$ cat config.mk
export PLATFORM = ihp-sg13g2
export DESIGN_NAME = multi_pipe_collision_tracker_flat
export DESIGN_NICKNAME = d
export VERILOG_FILES = /design/src/rtl/multi_pipe_collision_tracker_pkg.sv /design/src/rtl/multi_pipe_collision_tracker_if.sv /design/src/rtl/multi_pipe_collision_tracker_pipe_hit_check.sv /design/src/rtl/multi_pipe_collision_tracker.sv /design/src/flat_wrapper.sv
export SDC_FILE = /design/constraint.sdc
export NUM_CORES = 1
export LEC_CHECK = 0
export CORE_MARGIN = 35
export CORE_UTILIZATION = 45
export DETAILED_ROUTE_END_ITERATION = 6
export DONT_BUFFER_PORTS = 1
export PLACE_DENSITY = 0.68
export SLEW_MARGIN = 0
export SYNTH_ARGS = -nofsm -noshare
export SYNTH_HDL_FRONTEND = slang
export SYNTH_HIERARCHICAL = 1
export SYNTH_SLANG_ARGS = --single-unit
$ cat constraint.sdc
create_clock -name clk -period 2.5 [get_ports clk]
set_input_delay 0.25 -clock clk [delete_from_list [all_inputs] [get_ports clk]]
set_output_delay 0.25 -clock clk [all_outputs]
set_load 0.01 [all_outputs]
$ cat src/rtl/multi_pipe_collision_tracker_pkg.sv
// Shared types and default geometry for the flappy-bird collision tracker.
package collision_pkg;
    typedef enum logic [1:0] {IDLE, SCAN, DONE} state_e;

    localparam int DEF_COORD_W     = 10;
    localparam int DEF_SCREEN_H    = 480;
    localparam int DEF_BIRD_HALF_W = 8;
    localparam int DEF_BIRD_HALF_H = 8;
    localparam int DEF_PIPE_HALF_W = 20;
    localparam int DEF_GAP_HALF    = 60;
endpackage

$ cat src/rtl/multi_pipe_collision_tracker_if.sv
// Frame-tick request side and result side of the collision tracker.
interface multi_pipe_collision_tracker_if #(
    parameter int NUM_PIPES = 4,
    parameter int COORD_W   = 10
);
    logic                          start;
    logic                          clear;
    logic [COORD_W-1:0]            bird_x;
    logic [COORD_W-1:0]            bird_y;
    logic [NUM_PIPES-1:0]          pipe_valid;
    logic [NUM_PIPES*COORD_W-1:0]  pipe_x;
    logic [NUM_PIPES*COORD_W-1:0]  pipe_gap_y;
    logic                          busy;
    logic                          done;
    logic [NUM_PIPES-1:0]          hit_mask;
    logic                          bound_hit;
    logic                          collision;

    modport master (
        output start, clear, bird_x, bird_y, pipe_valid, pipe_x, pipe_gap_y,
        input  busy, done, hit_mask, bound_hit, collision
    );
    modport slave (
        input  start, clear, bird_x, bird_y, pipe_valid, pipe_x, pipe_gap_y,
        output busy, done, hit_mask, bound_hit, collision
    );
endinterface

$ cat src/rtl/multi_pipe_collision_tracker_pipe_hit_check.sv
// Single-channel bird-vs-pipe test; add-only compares in COORD_W+2 bits.
module pipe_hit_check
    import collision_pkg::*;
#(
    parameter int COORD_W     = DEF_COORD_W,
    parameter int BIRD_HALF_W = DEF_BIRD_HALF_W,
    parameter int BIRD_HALF_H = DEF_BIRD_HALF_H,
    parameter int PIPE_HALF_W = DEF_PIPE_HALF_W,
    parameter int GAP_HALF    = DEF_GAP_HALF
) (
    input  logic [COORD_W-1:0] bird_x_i,
    input  logic [COORD_W-1:0] bird_y_i,
    input  logic [COORD_W-1:0] pipe_x_i,
    input  logic [COORD_W-1:0] gap_y_i,
    input  logic               valid_i,
    output logic               hit_o
);
    localparam int AW = COORD_W + 2;
    localparam logic [AW-1:0] XR = AW'(BIRD_HALF_W + PIPE_HALF_W);
    localparam logic [AW-1:0] GH = AW'(GAP_HALF);
    localparam logic [AW-1:0] BH = AW'(BIRD_HALF_H);

    logic [AW-1:0] bx, by, px, gy;
    logic          x_ov, in_gap;

    assign bx = AW'(bird_x_i);
    assign by = AW'(bird_y_i);
    assign px = AW'(pipe_x_i);
    assign gy = AW'(gap_y_i);

    // strict > on x: touching edges do not overlap; >=/<= on y: flush with gap is safe
    assign x_ov   = (bx + XR > px) && (px + XR > bx);
    assign in_gap = (by + GH >= gy + BH) && (by + BH <= gy + GH);
    assign hit_o  = valid_i && x_ov && !in_gap;
endmodule

$ cat src/rtl/multi_pipe_collision_tracker.sv
// Per-frame collision engine: snapshot at start, one pipe per clock, sticky collision.
module multi_pipe_collision_tracker
    import collision_pkg::*;
#(
    parameter int NUM_PIPES   = 4,
    parameter int COORD_W     = DEF_COORD_W,
    parameter int SCREEN_H    = DEF_SCREEN_H,
    parameter int BIRD_HALF_W = DEF_BIRD_HALF_W,
    parameter int BIRD_HALF_H = DEF_BIRD_HALF_H,
    parameter int PIPE_HALF_W = DEF_PIPE_HALF_W,
    parameter int GAP_HALF    = DEF_GAP_HALF
) (
    input  logic                           clk,
    input  logic                           rst_n,
    multi_pipe_collision_tracker_if.slave  bus
);
    localparam int AW    = COORD_W + 2;
    localparam int IDX_W = (NUM_PIPES > 1) ? $clog2(NUM_PIPES) : 1;

    typedef struct packed {
        logic [COORD_W-1:0]                bx;
        logic [COORD_W-1:0]                by;
        logic [NUM_PIPES-1:0]              vld;
        logic [NUM_PIPES-1:0][COORD_W-1:0] px;
        logic [NUM_PIPES-1:0][COORD_W-1:0] gy;
    } snap_t;

    state_e               state_q, state_d;
    logic [IDX_W-1:0]     idx_q, idx_d;
    snap_t                snap_q, snap_d, snap_live;
    logic [NUM_PIPES-1:0] mask_q, mask_d, hit_mask_q, hit_mask_d;
    logic                 bound_q, bound_d, bound_hit_q, bound_hit_d;
    logic                 done_q, done_d, coll_q, coll_d;
    logic                 hit, bound_w;
    logic [AW-1:0]        by_ext;

    always_comb begin
        snap_live.bx  = bus.bird_x;
        snap_live.by  = bus.bird_y;
        snap_live.vld = bus.pipe_valid;
        snap_live.px  = bus.pipe_x;
        snap_live.gy  = bus.pipe_gap_y;
    end

    pipe_hit_check #(
        .COORD_W(COORD_W), .BIRD_HALF_W(BIRD_HALF_W), .BIRD_HALF_H(BIRD_HALF_H),
        .PIPE_HALF_W(PIPE_HALF_W), .GAP_HALF(GAP_HALF)
    ) u_chk (
        .bird_x_i(snap_q.bx), .bird_y_i(snap_q.by),
        .pipe_x_i(snap_q.px[idx_q]), .gap_y_i(snap_q.gy[idx_q]),
        .valid_i(snap_q.vld[idx_q]), .hit_o(hit)
    );

    assign by_ext  = AW'(snap_q.by);
    assign bound_w = (by_ext < AW'(BIRD_HALF_H)) ||
                     (by_ext + AW'(BIRD_HALF_H) >= AW'(SCREEN_H));

    always_comb begin
        state_d     = state_q;
        idx_d       = idx_q;
        snap_d      = snap_q;
        mask_d      = mask_q;
        bound_d     = bound_q;
        hit_mask_d  = hit_mask_q;
        bound_hit_d = bound_hit_q;
        coll_d      = coll_q;
        done_d      = 1'b0;
        case (state_q)
            IDLE: if (bus.start) begin
                snap_d  = snap_live;
                idx_d   = '0;
                mask_d  = '0;
                state_d = SCAN;
            end
            SCAN: begin
                mask_d[idx_q] = hit;
                if (idx_q == '0) bound_d = bound_w;
                idx_d = idx_q + 1'b1;
                if (idx_q == IDX_W'(NUM_PIPES - 1)) state_d = DONE;
            end
            DONE: begin
                hit_mask_d  = mask_q;
                bound_hit_d = bound_q;
                done_d      = 1'b1;
                coll_d      = coll_q | (|mask_q) | bound_q;
                state_d     = IDLE;
            end
            default: state_d = IDLE;
        endcase
        // clear wins over everything, including a same-cycle start
        if (bus.clear) begin
            state_d     = IDLE;
            hit_mask_d  = '0;
            bound_hit_d = 1'b0;
            coll_d      = 1'b0;
            done_d      = 1'b0;
        end
    end

    always_ff @(posedge clk or negedge rst_n) begin
        if (!rst_n) begin
            state_q     <= IDLE;
            idx_q       <= '0;
            snap_q      <= '0;
            mask_q      <= '0;
            bound_q     <= 1'b0;
            hit_mask_q  <= '0;
            bound_hit_q <= 1'b0;
            done_q      <= 1'b0;
            coll_q      <= 1'b0;
        end else begin
            state_q     <= state_d;
            idx_q       <= idx_d;
            snap_q      <= snap_d;
            mask_q      <= mask_d;
            bound_q     <= bound_d;
            hit_mask_q  <= hit_mask_d;
            bound_hit_q <= bound_hit_d;
            done_q      <= done_d;
            coll_q      <= coll_d;
        end
    end

    assign bus.busy      = (state_q != IDLE);
    assign bus.done      = done_q;
    assign bus.hit_mask  = hit_mask_q;
    assign bus.bound_hit = bound_hit_q;
    assign bus.collision = coll_q;
endmodule

$ cat src/flat_wrapper.sv
// flat-port wrapper written by rule: the top's interface ports become plain ports
module multi_pipe_collision_tracker_flat import collision_pkg::*;
#(
    parameter int NUM_PIPES   = 4,
    parameter int COORD_W     = DEF_COORD_W,
    parameter int SCREEN_H    = DEF_SCREEN_H,
    parameter int BIRD_HALF_W = DEF_BIRD_HALF_W,
    parameter int BIRD_HALF_H = DEF_BIRD_HALF_H,
    parameter int PIPE_HALF_W = DEF_PIPE_HALF_W,
    parameter int GAP_HALF    = DEF_GAP_HALF
)
  (clk, rst_n, bus_start, bus_clear, bus_bird_x, bus_bird_y, bus_pipe_valid, bus_pipe_x, bus_pipe_gap_y, bus_busy, bus_done, bus_hit_mask, bus_bound_hit, bus_collision);
  multi_pipe_collision_tracker_if #(.NUM_PIPES(NUM_PIPES), .COORD_W(COORD_W)) bus_i ();
  input  logic clk;
  input  logic rst_n;
  input wire logic [$bits(bus_i.start)-1:0] bus_start;
  input wire logic [$bits(bus_i.clear)-1:0] bus_clear;
  input wire logic [$bits(bus_i.bird_x)-1:0] bus_bird_x;
  input wire logic [$bits(bus_i.bird_y)-1:0] bus_bird_y;
  input wire logic [$bits(bus_i.pipe_valid)-1:0] bus_pipe_valid;
  input wire logic [$bits(bus_i.pipe_x)-1:0] bus_pipe_x;
  input wire logic [$bits(bus_i.pipe_gap_y)-1:0] bus_pipe_gap_y;
  output wire logic [$bits(bus_i.busy)-1:0] bus_busy;
  output wire logic [$bits(bus_i.done)-1:0] bus_done;
  output wire logic [$bits(bus_i.hit_mask)-1:0] bus_hit_mask;
  output wire logic [$bits(bus_i.bound_hit)-1:0] bus_bound_hit;
  output wire logic [$bits(bus_i.collision)-1:0] bus_collision;
  assign bus_i.start = bus_start;
  assign bus_i.clear = bus_clear;
  assign bus_i.bird_x = bus_bird_x;
  assign bus_i.bird_y = bus_bird_y;
  assign bus_i.pipe_valid = bus_pipe_valid;
  assign bus_i.pipe_x = bus_pipe_x;
  assign bus_i.pipe_gap_y = bus_pipe_gap_y;
  assign bus_busy = bus_i.busy;
  assign bus_done = bus_i.done;
  assign bus_hit_mask = bus_i.hit_mask;
  assign bus_bound_hit = bus_i.bound_hit;
  assign bus_collision = bus_i.collision;
  multi_pipe_collision_tracker #(.NUM_PIPES(NUM_PIPES), .COORD_W(COORD_W), .SCREEN_H(SCREEN_H), .BIRD_HALF_W(BIRD_HALF_W), .BIRD_HALF_H(BIRD_HALF_H), .PIPE_HALF_W(PIPE_HALF_W), .GAP_HALF(GAP_HALF)) u_core (.clk(clk), .rst_n(rst_n), .bus(bus_i));
endmodule
==> results by group, run 1 <==
Placement
  – Number of placed cells counting well taps: 670
  – DP HPWL: 20.1 mm
  – Gpl congestion: ~0.54
  – DP Worst Slack: 0.0293 ns
  – I/O Buffers: 0

Floorplan
  – Core area: 0.0275 mm²
  – Die Area: 0.0571 mm²
  – Row count: 43
  – Die X: 239 µm
  – Initial Util: 0.468
  – Die H: 239 µm
  – TAP cells: 0
  – Io pins: 116

Setup path
  – Arrival @ worst endpoint: 2.55 ns
  – Buf+Inv Stages, Crit Path: 4
  – Crit path launch type: register
  – Worst setup EP type: register
  – Cell family with most CP delay: compound AO/OA/AOI/OAI gates
  – CP peak stage delay: 0.36 ns
  – Setup CP Type: register to register
  – Critical path peak fanout: 8
  – Critical path's slowest cell: mux4_1
  – Cells along the critical path: buf_2 -> mux4_1 -> buf_2 -> buf_1 -> nor3_1 -> o21ai_1 -> a21oi_1 -> nor2_1 -> a221oi_1 -> a221oi_1 -> o21ai_1 -> a221oi_1 -> buf_2 -> mux2_1
  – CP Data Required Time: 2.75 ns

Clock tree
  – Clock sinks: 120
  – Total CTS buffers: 49
  – CTS HTree Levels: 5
  – Root Buffer: buf_8
  – CTS tree: done
  – Clk slew on worst S/H paths: 0.02 ns
  – Longest Clk Path Bufs: 3
  – Clock network latency to the later pin of the worst-skew pair: about 0.36 ns

STA
  – RSZ-0062 raised after global routing: no
  – Setup slack after layout: between 0.15 and 0.2 ns
  – Setup Viol. Count Final: 0
  – Final setup TNS: 0 ns
  – Final count of pins violating max slew: 0
  – Hold WS: between 0.005 and 0.006 ns
  – Tmin final: between 2 and 2.5 ns
  – Period utilization: 0.924
  – Max-fanout violation count: 1
  – Final hold vios: 0
  – Max Fclk: 433 MHz
  – Measured slew at the worst slew-check pin: 0.366 ns
  – Clk_skew: 0.00457 ns
  – Max_slew headroom: 0.854

Route
  – DRC viols: 0
  – DR pass1 iterations: 5
  – Via density per instance: 7.02
  – Iter 0 DRT Violations: 323
  – Remaining antenna violation count: 0
  – Final wirelength: ~28 mm
  – Via count: 5760
  – Drt wl/cell: 34.4 µm

Yosys
  – Synth cell types: 35
  – Synth area leader: dfrbpq_1
  – Seq cells post-synth: 120
  – Share of the synthesized area in the top cell type: 0.457
  – Mapped cell area: 0.0129 mm²
  – Top post-synthesis cells by area: dfrbpq_1 46%, mux2_1 16%, mux4_1 6.2%, o21ai_1 3.7%, a21oi_1 3.0%
  – Register area share after synthesis: 0.457
  – Synth cell count leaders: 120 x dfrbpq_1, 113 x mux2_1, 52 x o21ai_1
  – Syn_nets: 767
  – Most common cell in the netlist: dfrbpq_1
  – Prevailing post-synth register cell: dfrbpq_1
  – Mapped Cells: 659
  – Synth warnings: 5
  – Average size of a mapped cell: just under 20 µm²

Layout
  – Area grow syn2layout: 21.7%
  – # diodes: 0
  – Post-Layout Cell Count: 820
  – Final nets: approximately 920
  – Reg area: between 0.005 and 0.006 mm²
  – Filler cells: 1345
  – Area of the multi-input gates: roughly 0.006 mm²
  – Share of cells above drive strength 1: 0.0780

GRT
  – Antenna violations before repair: 0
  – Largest net degree at the start of global routing: between 100 and 150
  – Vias in the first global route: roughly 5.6k
  – GRT Overall Usage: 0.0630
  – GRT overflow: 0
  – First-pass GRT wire length: between 40 and 50 mm

Run
  – Max Cap Viol: 0

Power and ir drop
  – Sequential group share of total power: 0.425
  – Int Power: 5.60 mW
  – Share of total power in the clock network: 0.366
  – Pwr dens: between 400 and 500 mW/mm²
  – Combinational power share: 0.209
  – NetSw: 1.65 mW
  – Pleak: a little under 900 nW
  – Worst ir drop on vdd: 6.68 mV
  – Post-layout power: 7.25 mW
  – Net Sw Frac: 0.228

Status
  – Failing checks: fanout limit
  – Status: finished with violations

Worst hold path
  – Worst min path class: input port to async pin
==> cell usage in the layout (no fill, tap or decap), drive strengths merged, types with 20 or more instances in the layout <==
cell type	Yosys	final
a21oi	43	43
buf	47	113
dfrbpq	120	120
dlygate4sd3	0	87
inv	33	41
mux2	113	113
mux4	21	21
nand2	31	31
nor2	24	24
nor2b	20	20
o21ai	52	52
==> registers in the layout, summed over array words and instances (netlist names) <==
signal	count
u_core/bound_q	1
u_core/bus.bound_hit	1
u_core/bus.collision	1
u_core/bus.done	1
u_core/bus.hit_mask	4
u_core/by_ext	10
u_core/idx_q	2
u_core/mask_q	4
u_core/snap_q	94
u_core/state_q	2
==> cell families (layout without fill, tap and decap cells) <==
logic type / Yosys count / after routing / synth area share
muxes: 134 / 134 / 0.222
and+or+nand+nor: 172 / 172 / 0.125
xor gates and xnor gates: 19 / 19 / 0.0214
DFF: 120 / 120 / 0.457
buffers and inverters: 80 / 241 / 0.0679
AOI/OAI and AO/OA: 134 / 134 / 0.107
==> worst paths after layout <==
check | from | endpoint | slack (ns) | cells past startpoint
worst max-delay path | u_core/idx_q[0]$_DFFE_PN0P_ | u_core/mask_q[3]$_DFFE_PN0P_ | 0.19 | 14
worst min-delay path | rst_n | u_core/snap_q[9]$_DFFE_PN0P_ | 0.006 | 0
worst max register to register | u_core/idx_q[0]$_DFFE_PN0P_ | u_core/mask_q[3]$_DFFE_PN0P_ | 0.19 | 14
worst min register to register | u_core/snap_q[1]$_DFFE_PN0P_ | u_core/snap_q[1]$_DFFE_PN0P_ | 0.31 | 1
max in group asynchronous | rst_n | u_core/snap_q[23]$_DFFE_PN0P_ | 2.40 | 0
min in group clk | bus_pipe_gap_y[18] | u_core/snap_q[18]$_DFFE_PN0P_ | 0.02 | 1
==> power by group through the flow <==
stage               Combinational (mW)  Clock, mW  Sequential, mW
floorplan                         1.19          0            3.02
global placement                  1.34          0            3.09
detailed placement                1.38          0            3.09
CTS                               1.46       2.67            3.08
global route                      1.65       2.78            3.11
finish                            1.51       2.66            3.08
==> layout make-up <==
class / instances / area share
clock buffers: 49 / 0.0961
inverters: 33 / 0.0115
multi-input cells: 459 / 0.391
repair buffers: 151 / 0.123
clock inverters: 8 / 0.00278
flip-flops and latches: 120 / 0.376
==> stage by stage <==
stage	instance area, µm²	utilization
floorplan	12900	-
global placement	12600	0.459
detailed placement	12600	0.459
CTS	15400	0.561
global route	15600	0.570
finish	15600	0.570
==> per-layer routing <==
| metal | GRT usage | up-vias | wire (µm) |
|---|---|---|---|
| Metal5 | 0 | - | 1 |
| Metal4 | 0 | 2 | 1030 |
| Metal3 | 0.0935 | 204 | 11300 |
| Metal2 | 0.166 | 2720 | 15800 |
| Metal1 | - | 2834 | - |
==> what timing repair did <==
item                                    CTS  global route
resized for setup                         0             3
hold buffers                             76            11
endpoints found under the setup margin    0             4
endpoints found under the hold margin    84            11
setup buffers                             0             5
No activity file was read; power rests on OpenSTA's default activity.
==> run 2: changes to the inputs <==
--- a/config.mk
+++ b/config.mk
@@ -10,6 +10,7 @@
 export DETAILED_ROUTE_END_ITERATION = 6
 export DONT_BUFFER_PORTS = 1
 export PLACE_DENSITY = 0.68
+export SETUP_SLACK_MARGIN = 0.1
 export SLEW_MARGIN = 0
 export SYNTH_ARGS = -nofsm -noshare
 export SYNTH_HDL_FRONTEND = slang
==> constraint.sdc (replaced) <==
create_clock -name clk -period 2.5 [get_ports clk]
set_input_delay 0.125 -clock clk [delete_from_list [all_inputs] [get_ports clk]]
set_output_delay 0.125 -clock clk [all_outputs]
set_load 0.01 [all_outputs]
==> run 2 against run 1 <==
Critical endpoint is now u_core/mask_q[1]$_DFFE_PN0P_. Maximum frequency rose by 2.4%. Clock skew barely moved. The flow still finishes with violations (fanout limit). Largest cell class unchanged. Register-to-register slack improved by 0.05 ns. Total power rose by 1.5%.
==> results by group, run 2 (synthesis results as in run 1) <==
STA
  – Setup Viol. Count Final: 0
  – Final count of pins violating max slew: 0
  – Max_slew headroom: 0.849
  – Measured slew at the worst slew-check pin: 0.379 ns
  – Final setup TNS: 0 ns
  – Hold WS: 0.224 ns
  – Max Fclk: about 440 MHz
  – Clk_skew: 0.00448 ns
  – Final hold vios: 0
  – Max-fanout violation count: 1
  – Period utilization: 0.902
  – Tmin final: 2.26 ns
  – RSZ-0062 raised after global routing: no
  – Setup slack after layout: between 0.2 and 0.25 ns

Setup path
  – Crit path launch type: register
  – Setup CP Type: register to register
  – Arrival @ worst endpoint: between 2 and 3 ns
  – Critical path's slowest cell: mux4_1
  – Worst setup EP type: register
  – Cells along the critical path: buf_4 -> mux4_1 -> buf_1 -> or3_1 -> nor3_1 -> a21oi_1 -> o21ai_1 -> a221oi_1 -> a221oi_1 -> o21ai_1 -> a221oi_1 -> buf_2 -> mux2_1
  – CP peak stage delay: 0.32 ns
  – CP Data Required Time: between 2 and 3 ns
  – Critical path peak fanout: 8
  – Cell seen most often among critical-path stages: a221oi_1

GRT
  – First-pass GRT wire length: roughly 44 mm
  – Largest net degree at the start of global routing: 56
  – Vias in the first global route: about 5.8k
  – Antenna violations before repair: 0
  – GRT Overall Usage: 0.0667
  – GRT overflow: 0

Route
  – DR pass1 iterations: 5
  – Drt wl/cell: roughly 34 µm
  – Remaining antenna violation count: 0
  – Iter 0 DRT Violations: around 320
  – Via count: 6021
  – Final wirelength: 30.0 mm
  – DRC viols: 0
  – Via density per instance: between 6 and 7

Layout
  – Leading cell types in the layout, fill and taps excluded: 119 x dfrbpq_1, 113 x mux2_1, 111 x dlygate4sd3_1, 86 x buf_1, 52 x o21ai_1
  – Commonest non-fill, non-tap cell in the layout: dfrbpq_1
  – Final nets: 975
  – Share of cells above drive strength 1: 0.0756
  – Biggest register: u_core/snap_q
  – Post-Layout Cell Count: between 800 and 900
  – Area grow syn2layout: 26.5%
  – Final core occ: 0.592
  – # diodes: 0
  – Design area: 0.0163 mm²
  – Max FFs per register: 94

Floorplan
  – Io pins: ~120
  – Die Area: 0.0571 mm²
  – Core area: 0.0275 mm²
  – Die X: 239 µm
  – Die H: 239 µm
  – Initial Util: 0.468
  – Row count: 43
  – TAP cells: 0

Placement
  – Post-DP Area: 0.0126 mm²
  – Number of placed cells counting well taps: 670
  – Gpl congestion: 0.543
  – I/O Buffers: 0
  – DP HPWL: 20.1 mm
  – DP Worst Slack: 0.0293 ns

Power and ir drop
  – Pleak: 856 nW
  – Int Power: 5.64 mW
  – NetSw: between 1.5 and 2 mW
  – Combinational power share: 0.218
  – Net Sw Frac: 0.233
  – Share of total power in the clock network: 0.363
  – Worst ir drop on vdd: 9.25 mV
  – Sequential group share of total power: 0.419
  – Pwr dens: 452 mW/mm²
  – Post-layout power: 7.36 mW

Status
  – Status: finished with violations
  – Failing checks: fanout limit

Worst hold path
  – Worst min path class: input port to register

Clock tree
  – Longest Clk Path Bufs: 3
  – Total CTS buffers: 49
  – Clk slew on worst S/H paths: 0.02 ns
  – CTS tree: done
  – Root Buffer: buf_8
  – CTS HTree Levels: 5
  – Clock sinks: 120
  – Clock network latency to the later pin of the worst-skew pair: between 0.3 and 0.4 ns

Run
  – Max Cap Viol: 0
==> run 2: changes by cell type in the layout (fill, tap and decap cells not counted) <==
cell | before | now
nor4_1 | 6 | 5
nor3_1 | 18 | 17
buf_1 | 57 | 86
buf_4 | 1 | 2
nor4_2 | 3 | 4
nor3_2 | 1 | 2
dlygate4sd3_1 | 87 | 111
buf_2 | 5 | 4
==> run 2: path summary, 6_finish.rpt <==
path	slack [ns]	startpoint	endpoint	cells after the start
max in group asynchronous	1.44	rst_n	u_core/snap_q[43]$_DFFE_PN0P_	4
hold reg to reg	0.31	u_core/snap_q[30]$_DFFE_PN0P_	u_core/snap_q[30]$_DFFE_PN0P_	1
min in group asynchronous	0.38	rst_n	u_core/snap_q[27]$_DFFE_PN0P_	1
hold / removal	0.22	bus_clear	u_core/bus.collision$_DFFE_PN0P_	2
setup / recovery	0.24	u_core/idx_q[0]$_DFFE_PN0P_	u_core/mask_q[1]$_DFFE_PN0P_	13
setup reg to reg	0.24	u_core/idx_q[0]$_DFFE_PN0P_	u_core/mask_q[1]$_DFFE_PN0P_	13
==> run 2: repair_timing <==
action                                  in CTS  in global routing
setup buffers                                0                 14
hold buffers                               111                  0
gates resized for setup                      1                  6
pin swaps                                    0                  1
cloned                                       0                  0
endpoints found under the hold margin      173                  0
endpoints found under the setup margin       4                  4
==> run 2: critical path, delay by kind of cell (launching register included) <==
| kind | cells | cell delay (ns) |
|---|---|---|
| compound gates | 6 | 0.78 |
| buf+inv | 3 | 0.41 |
| flops | 1 | 0.18 |
| mux | 2 | 0.42 |
| simple gates | 2 | 0.34 |
==> run 2: power by group through the flow <==
stage	Combinational (mW)	Sequential [mW]	Clock [mW]
4_1_cts	1.53	3.08	2.67
6_report	1.61	3.08	2.67
3_5_place_dp	1.38	3.09	0
2_1_floorplan	1.19	3.02	0
5_1_grt	1.74	3.11	2.79
3_3_place_gp	1.34	3.09	0
==> run 2: cell type report <==
type	instances	area, µm²
flip-flops and latches	120	5880
inverters	33	180
clock inverters	8	43.5
fillers	1310	11200
repair buffers	204	2530
multi-input cells	459	6140
clock buffers	49	1500
==> run 2: per-layer routing <==
layer   share of wire  track usage  routed length, µm
Metal5         0.0012            0                 36
Metal2           0.56        0.177              16700
Metal3           0.40       0.0965              11900
Metal4          0.043      0.00193               1290
==> run 3: changes to the inputs <==
--- a/config.mk
+++ b/config.mk
@@ -5,7 +5,6 @@
 export SDC_FILE = /design/constraint.sdc
 export NUM_CORES = 1
 export LEC_CHECK = 0
-export CORE_MARGIN = 35
 export CORE_UTILIZATION = 45
 export DETAILED_ROUTE_END_ITERATION = 6
 export DONT_BUFFER_PORTS = 1
==> run 3 against run 2 <==
The run still ends with fanout limit unresolved. Die area decreased by 27%. Setup slack gained 0.023 ns. Critical path depth did not move. Combinational power is essentially flat. Clock power barely moved. Largest cell class unchanged.
==> results by group, run 3 (synthesis results as in run 1) <==
STA
  – RSZ-0062 raised after global routing: no
  – Max-fanout violation count: 1
  – Final hold vios: 0
  – Max_slew headroom: 0.867
  – Final count of pins violating max slew: 0
  – Measured slew at the worst slew-check pin: 0.333 ns
  – Final setup TNS: 0 ns
  – Setup Viol. Count Final: 0
  – Clk_skew: about 0.022 ns
  – Tmin final: 2.23 ns
  – Max Fclk: 448 MHz
  – Period utilization: 0.893

GRT
  – Largest net degree at the start of global routing: 84
  – First-pass GRT wire length: roughly 41 mm
  – Vias in the first global route: 5779
  – Antenna violations before repair: 0
  – GRT overflow: 0
  – GRT Overall Usage: 0.0866

Route
  – Iter 0 DRT Violations: 370
  – Remaining antenna violation count: 0
  – Via count: approximately 6.0k
  – Via density per instance: 6.89
  – Drt wl/cell: 32.3 µm
  – DR pass1 iterations: 5
  – DRC viols: 0
  – Final wirelength: about 28 mm

Setup path
  – Worst setup EP type: register
  – Crit path launch type: register
  – Cell seen most often among critical-path stages: buf_2
  – Buf+Inv Stages, Crit Path: 3
  – CP peak stage delay: 0.33 ns
  – Arrival @ worst endpoint: around 2.5 ns
  – Worst R2R End: u_core/mask_q[1]$_DFFE_PN0P_
  – CP Data Required Time: 2.76 ns
  – Cells along the critical path: buf_2 -> buf_2 -> mux4_1 -> nand2b_1 -> a21oi_1 -> nor4_1 -> and2_1 -> a22oi_1 -> a221oi_1 -> o21ai_1 -> a221oi_1 -> buf_2 -> mux2_1
  – Setup CP Type: register to register
  – Worst reg2reg startpoint: u_core/idx_q[0]$_DFFE_PN0P_
  – Setup slack, reg-to-reg: 0.27 ns
  – R2R cell count: 13
  – Cell family with most CP delay: compound AO/OA/AOI/OAI gates
  – Critical path's slowest cell: mux4_1
  – Critical Path Stages: 13
  – Critical Path Sink: u_core/mask_q[1]$_DFFE_PN0P_
  – CP startpoint: u_core/idx_q[0]$_DFFE_PN0P_
  – Critical path peak fanout: 8

Power and ir drop
  – Post-layout power: 7.35 mW
  – Pwr dens: 455 mW/mm²
  – Pleak: 902 nW
  – Worst ir drop on vdd: 9.11 mV

Layout
  – Share of cells above drive strength 1: 0.0775
  – Leading cell types in the layout, fill and taps excluded: 119 x dfrbpq_1, 113 x mux2_1, 108 x dlygate4sd3_1, 79 x buf_1, 52 x o21ai_1
  – Post-Layout Cell Count: 865
  – Final nets: 967
  – Area grow syn2layout: 25.7%
  – # diodes: 0
  – Commonest non-fill, non-tap cell in the layout: dfrbpq_1
  – Max FFs per register: 94
  – Biggest register: u_core/snap_q

Clock tree
  – Clock sinks: 120
  – Root Buffer: buf_8
  – CTS tree: done
  – Total CTS buffers: 49
  – Clk slew on worst S/H paths: 0.02 ns
  – Longest Clk Path Bufs: 3
  – Clock network latency to the later pin of the worst-skew pair: 0.38 ns
  – CTS HTree Levels: 5

Floorplan
  – Die X: roughly 200 µm
  – TAP cells: 0
  – Die H: between 200 and 250 µm
  – Row count: 44
  – Io pins: 116
  – Die Area: 0.0416 mm²
  – Initial Util: 0.459
  – Core area: 0.0280 mm²

Status
  – Failing checks: fanout limit
  – Status: finished with violations

Placement
  – Number of placed cells counting well taps: 672
  – DP HPWL: approximately 18 mm
  – Gpl congestion: 0.556
  – I/O Buffers: 0

Worst hold path
  – Hold path cells: 2
  – Worst min path class: input port to register

Run
  – Max Cap Viol: 0
run 3: changes by cell type in the layout (fill, tap and decap cells not counted), moves of 2 or more:
cell           previous run  this run
dlygate4sd3_1           111       108
nor4_2                    4         2
buf_2                     4         7
buf_1                    86        79
nor4_1                    5         7
run 3: how the worst min path moves through the flow:
stage                    from                                to  slack (ns)
2_1_floorplan           rst_n        u_core/bound_q$_DFFE_PN0P_        0.22
3_3_place_gp        bus_clear  u_core/bus.collision$_DFFE_PN0P_        0.18
3_5_place_dp        bus_clear  u_core/bus.collision$_DFFE_PN0P_        0.18
4_1_cts        bus_pipe_x[10]     u_core/snap_q[50]$_DFFE_PN0P_        0.22
5_1_grt             bus_clear  u_core/bus.collision$_DFFE_PN0P_        0.09
6_report            bus_clear  u_core/bus.collision$_DFFE_PN0P_        0.17
run 3: where the power goes:
group,total [mW],internal (mW),switching [mW]
logic,1.59,0.798,0.794
clock network,2.68,1.90,0.772
registers,3.08,2.93,0.153
run 3: repair_timing:
| item | in CTS | in global routing |
|---|---|---|
| setup endpoints to repair | 4 | 4 |
| hold buffers | 108 | 0 |
| resized for setup | 1 | 5 |
| setup buffers | 2 | 5 |
| pin swaps | 1 | 6 |
| endpoints found under the hold margin | 156 | 0 |
run 3: through the flow:
stage | cell area (µm²) | util | hold slack (ns) | setup slack (ns)
final | 16200 | 0.577 | 0.172 | 0.267
after global routing | 16200 | 0.577 | 0.0913 | 0.102
after CTS | 16000 | 0.569 | 0.217 | 0.109
after detailed placement | 12600 | 0.451 | 0.183 | 0.0919
after global placement | 12600 | 0.451 | 0.184 | 0.202
after floorplan | 12900 | - | 0.222 | 0.353
run 3: worst register-to-register path: cells and delay by family, from the launching register on:
family                 cells  stage delay, ns
buffers and inverters      3            0.50
multiplexers               2            0.43
AND/OR/NAND/NOR            3            0.48
flip-flops                 1            0.18
AO/OA/AOI/OAI              5            0.51
run 3: cell type report:
class	instances	area, µm²
Multi-Input combinational cell	459	6120
Timing Repair Buffer	196	2440
Clock buffer	49	1500
Inverter	33	180
Sequential cell	120	5880
Clock inverter	8	43.5
Fill cell	1320	11900
run 3: per-layer routing:
layer	up-vias	track usage	routed length [µm]
Metal1	2923	-	-
Metal2	2799	0.231	15300
Metal3	237	0.123	11500
Metal4	0	0.00525	1200
Metal5	-	0	0
